===== config.mk =====
export PLATFORM = ihp-sg13g2
export DESIGN_NAME = calc_entry_ctrl
export DESIGN_NICKNAME = d
export VERILOG_FILES = /design/src/rtl/calc_pkg.sv /design/src/rtl/calc_key_decode.sv /design/src/rtl/calc_entry_ctrl.sv
export SDC_FILE = /design/constraint.sdc
export NUM_CORES = 1
export LEC_CHECK = 0
export BUFFER_PORTS_ARGS = -buffer_cell sg13g2_buf_2
export CAP_MARGIN = 20
export CORE_MARGIN = 18
export CORE_UTILIZATION = 60
export CTS_CLUSTER_SIZE = 6
export DETAILED_ROUTE_END_ITERATION = 16
export GPL_TIMING_DRIVEN = 0
export PLACE_DENSITY_LB_ADDON = 0.12
export SYNTH_ARGS = -nofsm -noshare
export SYNTH_HDL_FRONTEND = slang
export SYNTH_SLANG_ARGS = --single-unit

===== constraint.sdc =====
create_clock -name clk_i -period 3.97 [get_ports clk_i]
set_input_delay 0.397 -clock clk_i [delete_from_list [all_inputs] [get_ports clk_i]]
set_output_delay 0.397 -clock clk_i [all_outputs]
set_load 0.03 [all_outputs]

===== src/rtl/calc_pkg.sv =====
// calc_pkg: shared types for the calculator entry controller.
// Number format: value = sig * 10^(exp - (NumDigits-1)), sig[NumDigits-1] is the
// most significant digit.
package calc_pkg;

    localparam int NumDigits  = 8;
    localparam int IdxW       = $clog2(NumDigits);
    localparam int CntW       = $clog2(NumDigits + 1);
    localparam int NumButtons = 23;

    typedef logic [3:0] digit_t;

    typedef struct packed {
        logic                        sign;
        logic                        error;
        logic [4:0]                  exp;
        digit_t [NumDigits-1:0]      sig;
    } num_t;

    // Button index inside buttons_t; digits occupy 0..9 so the digit value is the index.
    typedef enum logic [4:0] {
        BTN_NUM_0   = 5'd0,
        BTN_NUM_1   = 5'd1,
        BTN_NUM_2   = 5'd2,
        BTN_NUM_3   = 5'd3,
        BTN_NUM_4   = 5'd4,
        BTN_NUM_5   = 5'd5,
        BTN_NUM_6   = 5'd6,
        BTN_NUM_7   = 5'd7,
        BTN_NUM_8   = 5'd8,
        BTN_NUM_9   = 5'd9,
        BTN_DOT     = 5'd10,
        BTN_ADD     = 5'd11,
        BTN_SUB     = 5'd12,
        BTN_MUL     = 5'd13,
        BTN_DIV     = 5'd14,
        BTN_EQ      = 5'd15,
        BTN_SQRT    = 5'd16,
        BTN_PERCENT = 5'd17,
        BTN_MEM_ADD = 5'd18,
        BTN_MEM_SUB = 5'd19,
        BTN_MEM_RC  = 5'd20,
        BTN_ON      = 5'd21,
        BTN_OFF     = 5'd22
    } active_button_t;

    typedef logic [NumButtons-1:0] buttons_t;

    typedef enum logic [2:0] {
        OP_ADD     = 3'd0,
        OP_SUB     = 3'd1,
        OP_MUL     = 3'd2,
        OP_DIV     = 3'd3,
        OP_SQRT    = 3'd4,
        OP_PERCENT = 3'd5
    } op_e;

    typedef enum logic [2:0] {
        ST_OFF    = 3'd0,
        ST_ENTRY  = 3'd1,
        ST_RESULT = 3'd2,
        ST_WAIT   = 3'd3,
        ST_ERROR  = 3'd4
    } ctrl_state_e;

    // Where an ALU result is written when it comes back.
    typedef enum logic [1:0] {
        DEST_CHAIN = 2'd0,  // binary op chained by a new operator: acc and display
        DEST_EQ    = 2'd1,  // equals: display, pending cleared
        DEST_ENTRY = 2'd2,  // unary op: display only
        DEST_MEM   = 2'd3   // memory accumulate: mem only
    } dest_e;

    function automatic logic is_digit(input active_button_t b);
        return b <= BTN_NUM_9;
    endfunction

    function automatic digit_t btn_digit(input active_button_t b);
        return b[3:0];
    endfunction

    function automatic op_e btn_op(input active_button_t b);
        op_e op;
        case (b)
            BTN_SUB:     op = OP_SUB;
            BTN_MUL:     op = OP_MUL;
            BTN_DIV:     op = OP_DIV;
            BTN_SQRT:    op = OP_SQRT;
            BTN_PERCENT: op = OP_PERCENT;
            default:     op = OP_ADD;
        endcase
        return op;
    endfunction

endpackage


===== src/rtl/calc_key_decode.sv =====
// calc_key_decode: turns raw button levels into one-cycle key events.
// Optional per-button debounce when CALC_DEBOUNCE_EN is defined.
module calc_key_decode
    import calc_pkg::*;
#(
    parameter int DebounceCycles = 16
) (
    input  logic           clk_i,
    input  logic           rst_i,
    input  buttons_t       buttons_i,
    output logic           key_valid_o,
    output active_button_t key_o
);

    buttons_t       w_level;
    buttons_t       w_edge;
    logic           w_multi;
    active_button_t w_key;
    buttons_t       r_prev;
    logic           r_key_valid;
    active_button_t r_key;

`ifdef CALC_DEBOUNCE_EN
    localparam int DbW = $clog2(DebounceCycles + 1);

    logic [DbW-1:0] r_db_cnt [NumButtons];
    buttons_t       r_db_lvl;

    // Count consecutive high samples per button; the level rises after DebounceCycles of them.
    always_ff @(posedge clk_i) begin
        if (rst_i) begin
            // NOTE: the counter array is small and feeds the level directly, so it is reset like any flop.
            for (int i = 0; i < NumButtons; i++) r_db_cnt[i] <= '0;
            r_db_lvl <= '0;
        end else begin
            for (int i = 0; i < NumButtons; i++) begin
                if (!buttons_i[i]) begin
                    r_db_cnt[i] <= '0;
                    r_db_lvl[i] <= 1'b0;
                end else begin
                    if (r_db_cnt[i] != DbW'(DebounceCycles)) r_db_cnt[i] <= r_db_cnt[i] + 1'b1;
                    r_db_lvl[i] <= (r_db_cnt[i] >= DbW'(DebounceCycles - 1));
                end
            end
        end
    end

    assign w_level = r_db_lvl;
`else
    assign w_level = buttons_i;
`endif

    assign w_edge  = w_level & ~r_prev;
    assign w_multi = |(w_edge & (w_edge - buttons_t'(1)));

    // Encode the single new edge into a button code.
    always_comb begin
        w_key = BTN_NUM_0;
        for (int i = 0; i < NumButtons; i++) begin
            if (w_edge[i]) w_key = active_button_t'(5'(i));
        end
    end

    // Register the previous level and the decoded event; simultaneous edges are discarded.
    always_ff @(posedge clk_i) begin
        if (rst_i) begin
            r_prev      <= '0;
            r_key_valid <= 1'b0;
            r_key       <= BTN_NUM_0;
        end else begin
            r_prev      <= w_level;
            r_key_valid <= (|w_edge) && !w_multi;
            r_key       <= w_key;
        end
    end

    assign key_valid_o = r_key_valid;
    assign key_o       = r_key;

endmodule


===== src/rtl/calc_entry_ctrl.sv =====
// calc_entry_ctrl: keypad-to-ALU sequencer. Builds the typed operand, tracks the
// accumulator, pending operator and memory, and issues ALU requests.
// Optional debounce in calc_key_decode is enabled by defining CALC_DEBOUNCE_EN.
module calc_entry_ctrl
    import calc_pkg::*;
#(
    parameter int DebounceCycles = 16
) (
    input  logic     clk_i,
    input  logic     rst_i,
    input  buttons_t buttons_i,
    output logic     alu_req_valid_o,
    input  logic     alu_req_ready_i,
    output op_e      alu_req_op_o,
    output num_t     alu_req_a_o,
    output num_t     alu_req_b_o,
    input  logic     alu_rsp_valid_i,
    input  num_t     alu_rsp_i,
    output num_t     display_o,
    output logic     display_on_o,
    output logic     busy_o
);

    logic           w_key_valid;
    active_button_t w_key;

    calc_key_decode #(
        .DebounceCycles (DebounceCycles)
    ) u_key_decode (
        .clk_i       (clk_i),
        .rst_i       (rst_i),
        .buttons_i   (buttons_i),
        .key_valid_o (w_key_valid),
        .key_o       (w_key)
    );

    ctrl_state_e     r_state,      w_state_nxt;
    num_t            r_entry,      w_entry_nxt;
    logic [CntW-1:0] r_int_cnt,    w_int_nxt;
    logic [CntW-1:0] r_frac_cnt,   w_frac_nxt;
    logic            r_frac_phase, w_phase_nxt;
    num_t            r_acc,        w_acc_nxt;
    num_t            r_mem,        w_mem_nxt;
    num_t            r_result,     w_result_nxt;
    logic            r_pend_valid, w_pend_valid_nxt;
    op_e             r_pend_op,    w_pend_op_nxt;
    op_e             r_next_op,    w_next_op_nxt;
    dest_e           r_dest,       w_dest_nxt;
    logic            r_req_valid,  w_req_valid_nxt;
    op_e             r_req_op,     w_req_op_nxt;
    num_t            r_req_a,      w_req_a_nxt;
    num_t            r_req_b,      w_req_b_nxt;

    // Entry state a digit or DOT builds on: a key in RESULT starts a fresh operand.
    num_t            w_base_entry;
    logic [CntW-1:0] w_base_int;
    logic [CntW-1:0] w_base_frac;
    logic            w_base_phase;
    logic            w_full;
    logic [IdxW-1:0] w_idx;
    digit_t          w_digit;

    logic            w_issue;
    op_e             w_issue_op;
    num_t            w_issue_a;
    num_t            w_issue_b;
    dest_e           w_issue_dest;

    num_t            w_display;

    // Next-state, entry builder, operator sequencing and ALU request logic.
    always_comb begin
        // NOTE: every target gets its hold value first, so no path can infer a latch.
        w_state_nxt      = r_state;
        w_entry_nxt      = r_entry;
        w_int_nxt        = r_int_cnt;
        w_frac_nxt       = r_frac_cnt;
        w_phase_nxt      = r_frac_phase;
        w_acc_nxt        = r_acc;
        w_mem_nxt        = r_mem;
        w_result_nxt     = r_result;
        w_pend_valid_nxt = r_pend_valid;
        w_pend_op_nxt    = r_pend_op;
        w_next_op_nxt    = r_next_op;
        w_dest_nxt       = r_dest;
        w_req_valid_nxt  = r_req_valid;
        w_req_op_nxt     = r_req_op;
        w_req_a_nxt      = r_req_a;
        w_req_b_nxt      = r_req_b;

        w_issue      = 1'b0;
        w_issue_op   = OP_ADD;
        w_issue_a    = '0;
        w_issue_b    = '0;
        w_issue_dest = DEST_ENTRY;
        w_idx        = '0;
        w_digit      = btn_digit(w_key);

        if (r_state == ST_RESULT) begin
            w_base_entry = '0;
            w_base_int   = '0;
            w_base_frac  = '0;
            w_base_phase = 1'b0;
        end else begin
            w_base_entry = r_entry;
            w_base_int   = r_int_cnt;
            w_base_frac  = r_frac_cnt;
            w_base_phase = r_frac_phase;
        end

        w_full = (w_base_int + w_base_frac == CntW'(NumDigits))
              || (w_base_int == '0 && w_base_frac == CntW'(NumDigits - 1));

        // The request is held until accepted.
        if (r_req_valid && alu_req_ready_i) w_req_valid_nxt = 1'b0;

        if (r_state == ST_WAIT) begin
            if (alu_rsp_valid_i) begin
                w_req_valid_nxt = 1'b0;
                w_result_nxt    = alu_rsp_i;
                if (alu_rsp_i.error) begin
                    w_state_nxt = ST_ERROR;
                end else begin
                    w_state_nxt = ST_RESULT;
                    case (r_dest)
                        DEST_CHAIN: begin
                            w_acc_nxt        = alu_rsp_i;
                            w_entry_nxt      = alu_rsp_i;
                            w_pend_op_nxt    = r_next_op;
                            w_pend_valid_nxt = 1'b1;
                        end
                        DEST_EQ: begin
                            w_entry_nxt      = alu_rsp_i;
                            w_pend_valid_nxt = 1'b0;
                        end
                        DEST_ENTRY: w_entry_nxt = alu_rsp_i;
                        default:    w_mem_nxt   = alu_rsp_i;
                    endcase
                end
            end
        end else if (w_key_valid) begin
            if (w_key == BTN_OFF) begin
                w_state_nxt = ST_OFF;
            end else if (w_key == BTN_ON) begin
                w_state_nxt      = ST_ENTRY;
                w_entry_nxt      = '0;
                w_int_nxt        = '0;
                w_frac_nxt       = '0;
                w_phase_nxt      = 1'b0;
                w_acc_nxt        = '0;
                w_pend_valid_nxt = 1'b0;
            end else if (r_state == ST_ENTRY || r_state == ST_RESULT) begin
                if (is_digit(w_key)) begin
                    w_state_nxt = ST_ENTRY;
                    w_entry_nxt = w_base_entry;
                    w_int_nxt   = w_base_int;
                    w_frac_nxt  = w_base_frac;
                    w_phase_nxt = w_base_phase;
                    if (!w_base_phase) begin
                        if (w_base_int == '0) begin
                            if (w_digit != '0) begin
                                w_entry_nxt.sig[NumDigits-1] = w_digit;
                                w_entry_nxt.exp              = '0;
                                w_int_nxt                    = CntW'(1);
                            end
                        end else if (w_base_int != CntW'(NumDigits)) begin
                            w_idx                  = IdxW'(NumDigits - 1) - IdxW'(w_base_int);
                            w_entry_nxt.sig[w_idx] = w_digit;
                            w_entry_nxt.exp        = w_base_entry.exp + 5'd1;
                            w_int_nxt              = w_base_int + 1'b1;
                        end
                    end else if (!w_full) begin
                        if (w_base_int == '0)
                            w_idx = IdxW'(NumDigits - 2) - IdxW'(w_base_frac);
                        else
                            w_idx = IdxW'(NumDigits - 1) - IdxW'(w_base_int) - IdxW'(w_base_frac);
                        w_entry_nxt.sig[w_idx] = w_digit;
                        w_frac_nxt             = w_base_frac + 1'b1;
                    end
                end else begin
                    case (w_key)
                        BTN_DOT: begin
                            w_state_nxt = ST_ENTRY;
                            w_entry_nxt = w_base_entry;
                            w_int_nxt   = w_base_int;
                            w_frac_nxt  = w_base_frac;
                            w_phase_nxt = 1'b1;
                        end
                        BTN_ADD, BTN_SUB, BTN_MUL, BTN_DIV: begin
                            if (!r_pend_valid) begin
                                w_acc_nxt        = r_entry;
                                w_pend_op_nxt    = btn_op(w_key);
                                w_pend_valid_nxt = 1'b1;
                                w_state_nxt      = ST_RESULT;
                            end else begin
                                w_issue       = 1'b1;
                                w_issue_op    = r_pend_op;
                                w_issue_a     = r_acc;
                                w_issue_b     = r_entry;
                                w_issue_dest  = DEST_CHAIN;
                                w_next_op_nxt = btn_op(w_key);
                            end
                        end
                        BTN_EQ: begin
                            if (r_pend_valid) begin
                                w_issue      = 1'b1;
                                w_issue_op   = r_pend_op;
                                w_issue_a    = r_acc;
                                w_issue_b    = r_entry;
                                w_issue_dest = DEST_EQ;
                            end
                        end
                        BTN_SQRT, BTN_PERCENT: begin
                            w_issue      = 1'b1;
                            w_issue_op   = btn_op(w_key);
                            w_issue_a    = r_entry;
                            w_issue_dest = DEST_ENTRY;
                        end
                        BTN_MEM_ADD, BTN_MEM_SUB: begin
                            w_issue      = 1'b1;
                            w_issue_op   = (w_key == BTN_MEM_ADD) ? OP_ADD : OP_SUB;
                            w_issue_a    = r_mem;
                            w_issue_b    = r_entry;
                            w_issue_dest = DEST_MEM;
                        end
                        BTN_MEM_RC: begin
                            w_entry_nxt = r_mem;
                            w_int_nxt   = '0;
                            w_frac_nxt  = '0;
                            w_phase_nxt = 1'b0;
                            w_state_nxt = ST_RESULT;
                        end
                        default: ;
                    endcase
                end
            end
        end

        if (w_issue) begin
            w_req_valid_nxt = 1'b1;
            w_req_op_nxt    = w_issue_op;
            w_req_a_nxt     = w_issue_a;
            w_req_b_nxt     = w_issue_b;
            w_dest_nxt      = w_issue_dest;
            w_state_nxt     = ST_WAIT;
        end
    end

    // State and datapath registers.
    always_ff @(posedge clk_i) begin
        if (rst_i) begin
            r_state      <= ST_OFF;
            r_entry      <= '0;
            r_int_cnt    <= '0;
            r_frac_cnt   <= '0;
            r_frac_phase <= 1'b0;
            r_acc        <= '0;
            r_mem        <= '0;
            r_result     <= '0;
            r_pend_valid <= 1'b0;
            r_pend_op    <= OP_ADD;
            r_next_op    <= OP_ADD;
            r_dest       <= DEST_ENTRY;
            r_req_valid  <= 1'b0;
            r_req_op     <= OP_ADD;
            r_req_a      <= '0;
            r_req_b      <= '0;
        end else begin
            // NOTE: non-blocking updates keep every register reading pre-edge values.
            r_state      <= w_state_nxt;
            r_entry      <= w_entry_nxt;
            r_int_cnt    <= w_int_nxt;
            r_frac_cnt   <= w_frac_nxt;
            r_frac_phase <= w_phase_nxt;
            r_acc        <= w_acc_nxt;
            r_mem        <= w_mem_nxt;
            r_result     <= w_result_nxt;
            r_pend_valid <= w_pend_valid_nxt;
            r_pend_op    <= w_pend_op_nxt;
            r_next_op    <= w_next_op_nxt;
            r_dest       <= w_dest_nxt;
            r_req_valid  <= w_req_valid_nxt;
            r_req_op     <= w_req_op_nxt;
            r_req_a      <= w_req_a_nxt;
            r_req_b      <= w_req_b_nxt;
        end
    end

    // Display source: blank when off, last (failed) result in ERROR, otherwise the entry.
    always_comb begin
        w_display = r_entry;
        if (r_state == ST_OFF) begin
            w_display = '0;
        end else if (r_state == ST_ERROR) begin
            w_display       = r_result;
            w_display.error = 1'b1;
        end
    end

    assign display_o       = w_display;
    assign display_on_o    = (r_state != ST_OFF);
    assign busy_o          = (r_state == ST_WAIT);
    assign alu_req_valid_o = r_req_valid;
    assign alu_req_op_o    = r_req_op;
    assign alu_req_a_o     = r_req_a;
    assign alu_req_b_o     = r_req_b;

endmodule


==> impl_metrics.json <==
{
  "synth.distinct_cells": 41,
  "grtUsagemetal3_pct": 27.9,
  "hold_path.startpoint": "buttons_i[0]",
  "drt_iter0_drc": 1914,
  "drv_slew": 0,
  "rsz0062_at_grt": "no",
  "synth_flop_cell": "dfrbpq_1",
  "port_buffers": 183,
  "ioPinCount": 189,
  "hp-class": "in -> reg",
  "finalCriticalPeriod_ps": 2950,
  "initial_core_util_pct": 60.8,
  "slew_headroom_pct": 82.4,
  "status": "finished, final reports clean",
  "drv_fanout": 0,
  "clock_latency_ps": 340,
  "cts_num_sinks": 286,
  "reg2reg_from": "u_key_decode.key_o[1]$_SDFF_PP0_",
  "cp-start-kind": "register",
  "metal2_length_um": 42400,
  "grt_pass1_vias": 17600,
  "r2r_end": "alu_req_a_o[6]$_SDFFE_PP0P_",
  "synth.area.top_cells": "dfrbpq_1, nand2_1, a22oi_1",
  "routed_via_density": 6.82,
  "power.total_mw": 7.15,
  "multi_input_area_mm2": 0.0142,
  "via_count": 18900,
  "antenna_found_initial": 0,
  "cts_resized": 0,
  "criticalPathCategory": "reg -> out",
  "yosysTopAreaCell": "dfrbpq_1",
  "yosysWarnings": 1,
  "worstMarginPinSlew_ps": 442,
  "cts_tree": "done",
  "route.detailed.drc": 0,
  "yosysMostFrequentCell": "nand2_1",
  "post-route-period-util_pct": 74.4,
  "wirelength_um": 100000,
  "power.density_mw_per_mm2": 185,
  "busiest_layer": "Metal2",
  "skew_ps": 23.2,
  "hold_buffers": 0,
  "syn_area_per_cell_um2": 15.1,
  "tns_ps": 0,
  "netlist_top_cells_count": "nand2_1, dfrbpq_1, a22oi_1",
  "nets": 2832,
  "tapCellCount": 0,
  "worstPathArrival_ps": 2560,
  "wl_per_cell_um": 36.2,
  "worstPathRequired_ps": 3570,
  "die_w_um": 265,
  "use_metal2_pct": 42.1,
  "synthCells": 2088,
  "clock.fmax_ghz": 0.339,
  "regArea_mm2": 0.0140,
  "use_metal4_pct": 4.24,
  "clk_path_buf_depth": 3,
  "fillers": 2376,
  "grt_pass1_wl_um": 143000,
  "final-hold-violation-count": 0,
  "worstRegToRegCells": 13,
  "syn2layout_area_growth_pct": 22.9,
  "max-vdd-ir-drop_mv": 8.60,
  "critPathMaxFanout": 8,
  "grt_usage_pct": 18.3,
  "cts_setup_buffers": 0,
  "hold_path_end": "u_key_decode.r_prev[0]$_SDFF_PP0_",
  "finalSetupViolations": 0,
  "yosysSeqAreaShare_pct": 44.5,
  "clkSlewWorstSetupHoldPaths_ps": 20,
  "htree_num_levels": 3,
  "grt_max_degree": 9,
  "leakagePower_nw": 1060,
  "hpwl_um": 80900,
  "drive_gt1_share_pct": 16.7,
  "grt_overflow": 0,
  "gp_congestion": 0.644,
  "synth-seq-cells": 286,
  "drt-pass1-iter-count": 6,
  "cts-root-buf": "buf_8",
  "cts_buffers": 57,
  "num_rows": 60,
  "ant_nets": 0,
  "rrSetupSlack_ps": 1350,
  "synth_largest_type_area_fraction_pct": 44.5,
  "wl_metal4_um": 13900,
  "maxCapViolations": 0,
  "dieArea_mm2": 0.0703,
  "endpoint_kind": "output pin",
  "metal3_length_um": 41900,
  "whs_path_depth": 2,
  "coreArea_mm2": 0.0518,
  "diodes": 0,
  "die_h_um": 265,
  "syn_area_mm2": 0.0315
}
through the flow:
stage	std cells	hold WS [ps]	utilization [%]	instance area, µm²	worst slack (ps)
final	2765	230	74.7	38700	1020
after global routing	2765	190	74.7	38700	785
after detailed placement	2707	272	70.1	36300	1300
after global placement	2556	274	68.0	35200	1940
after floorplan	2373	258	-	33600	2440
after CTS	2765	206	74.7	38700	927
cell type report:
cell class | instances | share of cell area (%)
Multi-Input combinational cell | 1449 | 36.6
Sequential cell | 286 | 36.2
Buffer | 275 | 7.44
Timing Repair Buffer | 334 | 7.12
Clock buffer | 57 | 6.17
Tie cell | 286 | 5.36
Inverter | 77 | 1.10
Clock inverter | 1 | 0.0187
cells by family after synthesis:
logic type | count (synthesis) | share of synthesized area, %
and+or+nand+nor | 767 | 21.5
AOI/OAI and AO/OA | 639 | 21.1
buffers and inverters | 352 | 10.5
DFF | 286 | 44.5
muxes | 35 | 2.02
xor gates and xnor gates | 8 | 0.369
other | 1 | 0.0230
report_power, final:
group / internal, mW / switching (mW)
clock: 1.91 / 0.963
sequential: 3.92 / 0.00342
combinational: 0.113 / 0.239
cell usage in the layout (no fill, tap or decap), types with 5 or more instances in the layout:
master,count
nand2_1,339
buf_1,289
dfrbpq_1,286
tiehi,286
buf_2,257
a22oi_1,201
a21oi_1,195
o21ai_1,148
nor2_1,90
inv_1,73
nor2b_1,62
nor3_1,54
buf_16,49
a221oi_1,43
and3_1,39
buf_8,38
nor3_2,35
mux2_1,35
buf_4,33
a21oi_2,33
nand2b_1,29
and2_1,28
nand3_1,24
a21o_1,19
or2_1,14
and4_1,11
nand4_1,9
nand3b_1,8
nor4_1,8
xnor2_1,6
inv_2,5
critical path: stages (launching register included):
cell      delay [ps]
dfrbpq_1         180
buf_8             90
or2_1             70
buf_1             80
buf_4            110
buf_1            220
buf_1            190
buf_1            310
buf_1            250
buf_1            370
o21ai_1          180
buf_2            150
how the worst max path moves through the flow:
stage | startpoint | to | slack [ps] | cells after the start
finish | r_state[0]$_SDFFE_PP0P_ | display_o[33] | 1020 | 11
detailed placement | r_state[2]$_SDFFE_PP0P_ | display_o[33] | 1300 | 9
floorplan | buttons_i[1] | u_key_decode.key_valid_o$_SDFF_PP0_ | 2440 | 9
global route | r_state[2]$_SDFFE_PP0P_ | display_o[32] | 790 | 9
global placement | r_state[0]$_SDFFE_PP0P_ | display_o[33] | 1940 | 8
CTS | r_state[2]$_SDFFE_PP0P_ | display_o[33] | 930 | 9
routing by layer:
| layer | vias up | share of wire [%] |
|---|---|---|
| Metal4 | 140 | 14 |
| Metal2 | 8656 | 42 |
| Metal3 | 1522 | 42 |
| Metal5 | - | 2.0 |
| Metal1 | 8533 | - |
registers in the layout, summed over array words and instances (netlist names):
name and flops:
r_pend_op 3, r_mem 38, r_int_cnt 4, r_dest 2, r_next_op 3, u_key_decode.key_o 5, r_entry 39, r_frac_phase 1
u_key_decode.r_prev 23, alu_req_op_o 3, alu_req_b_o 39, alu_req_a_o 39, r_acc 39, r_pend_valid 1, u_key_decode.key_valid_o 1, r_state 3
alu_req_valid_o 1, r_frac_cnt 4, r_result 38
(Power assumes the default switching activity.)
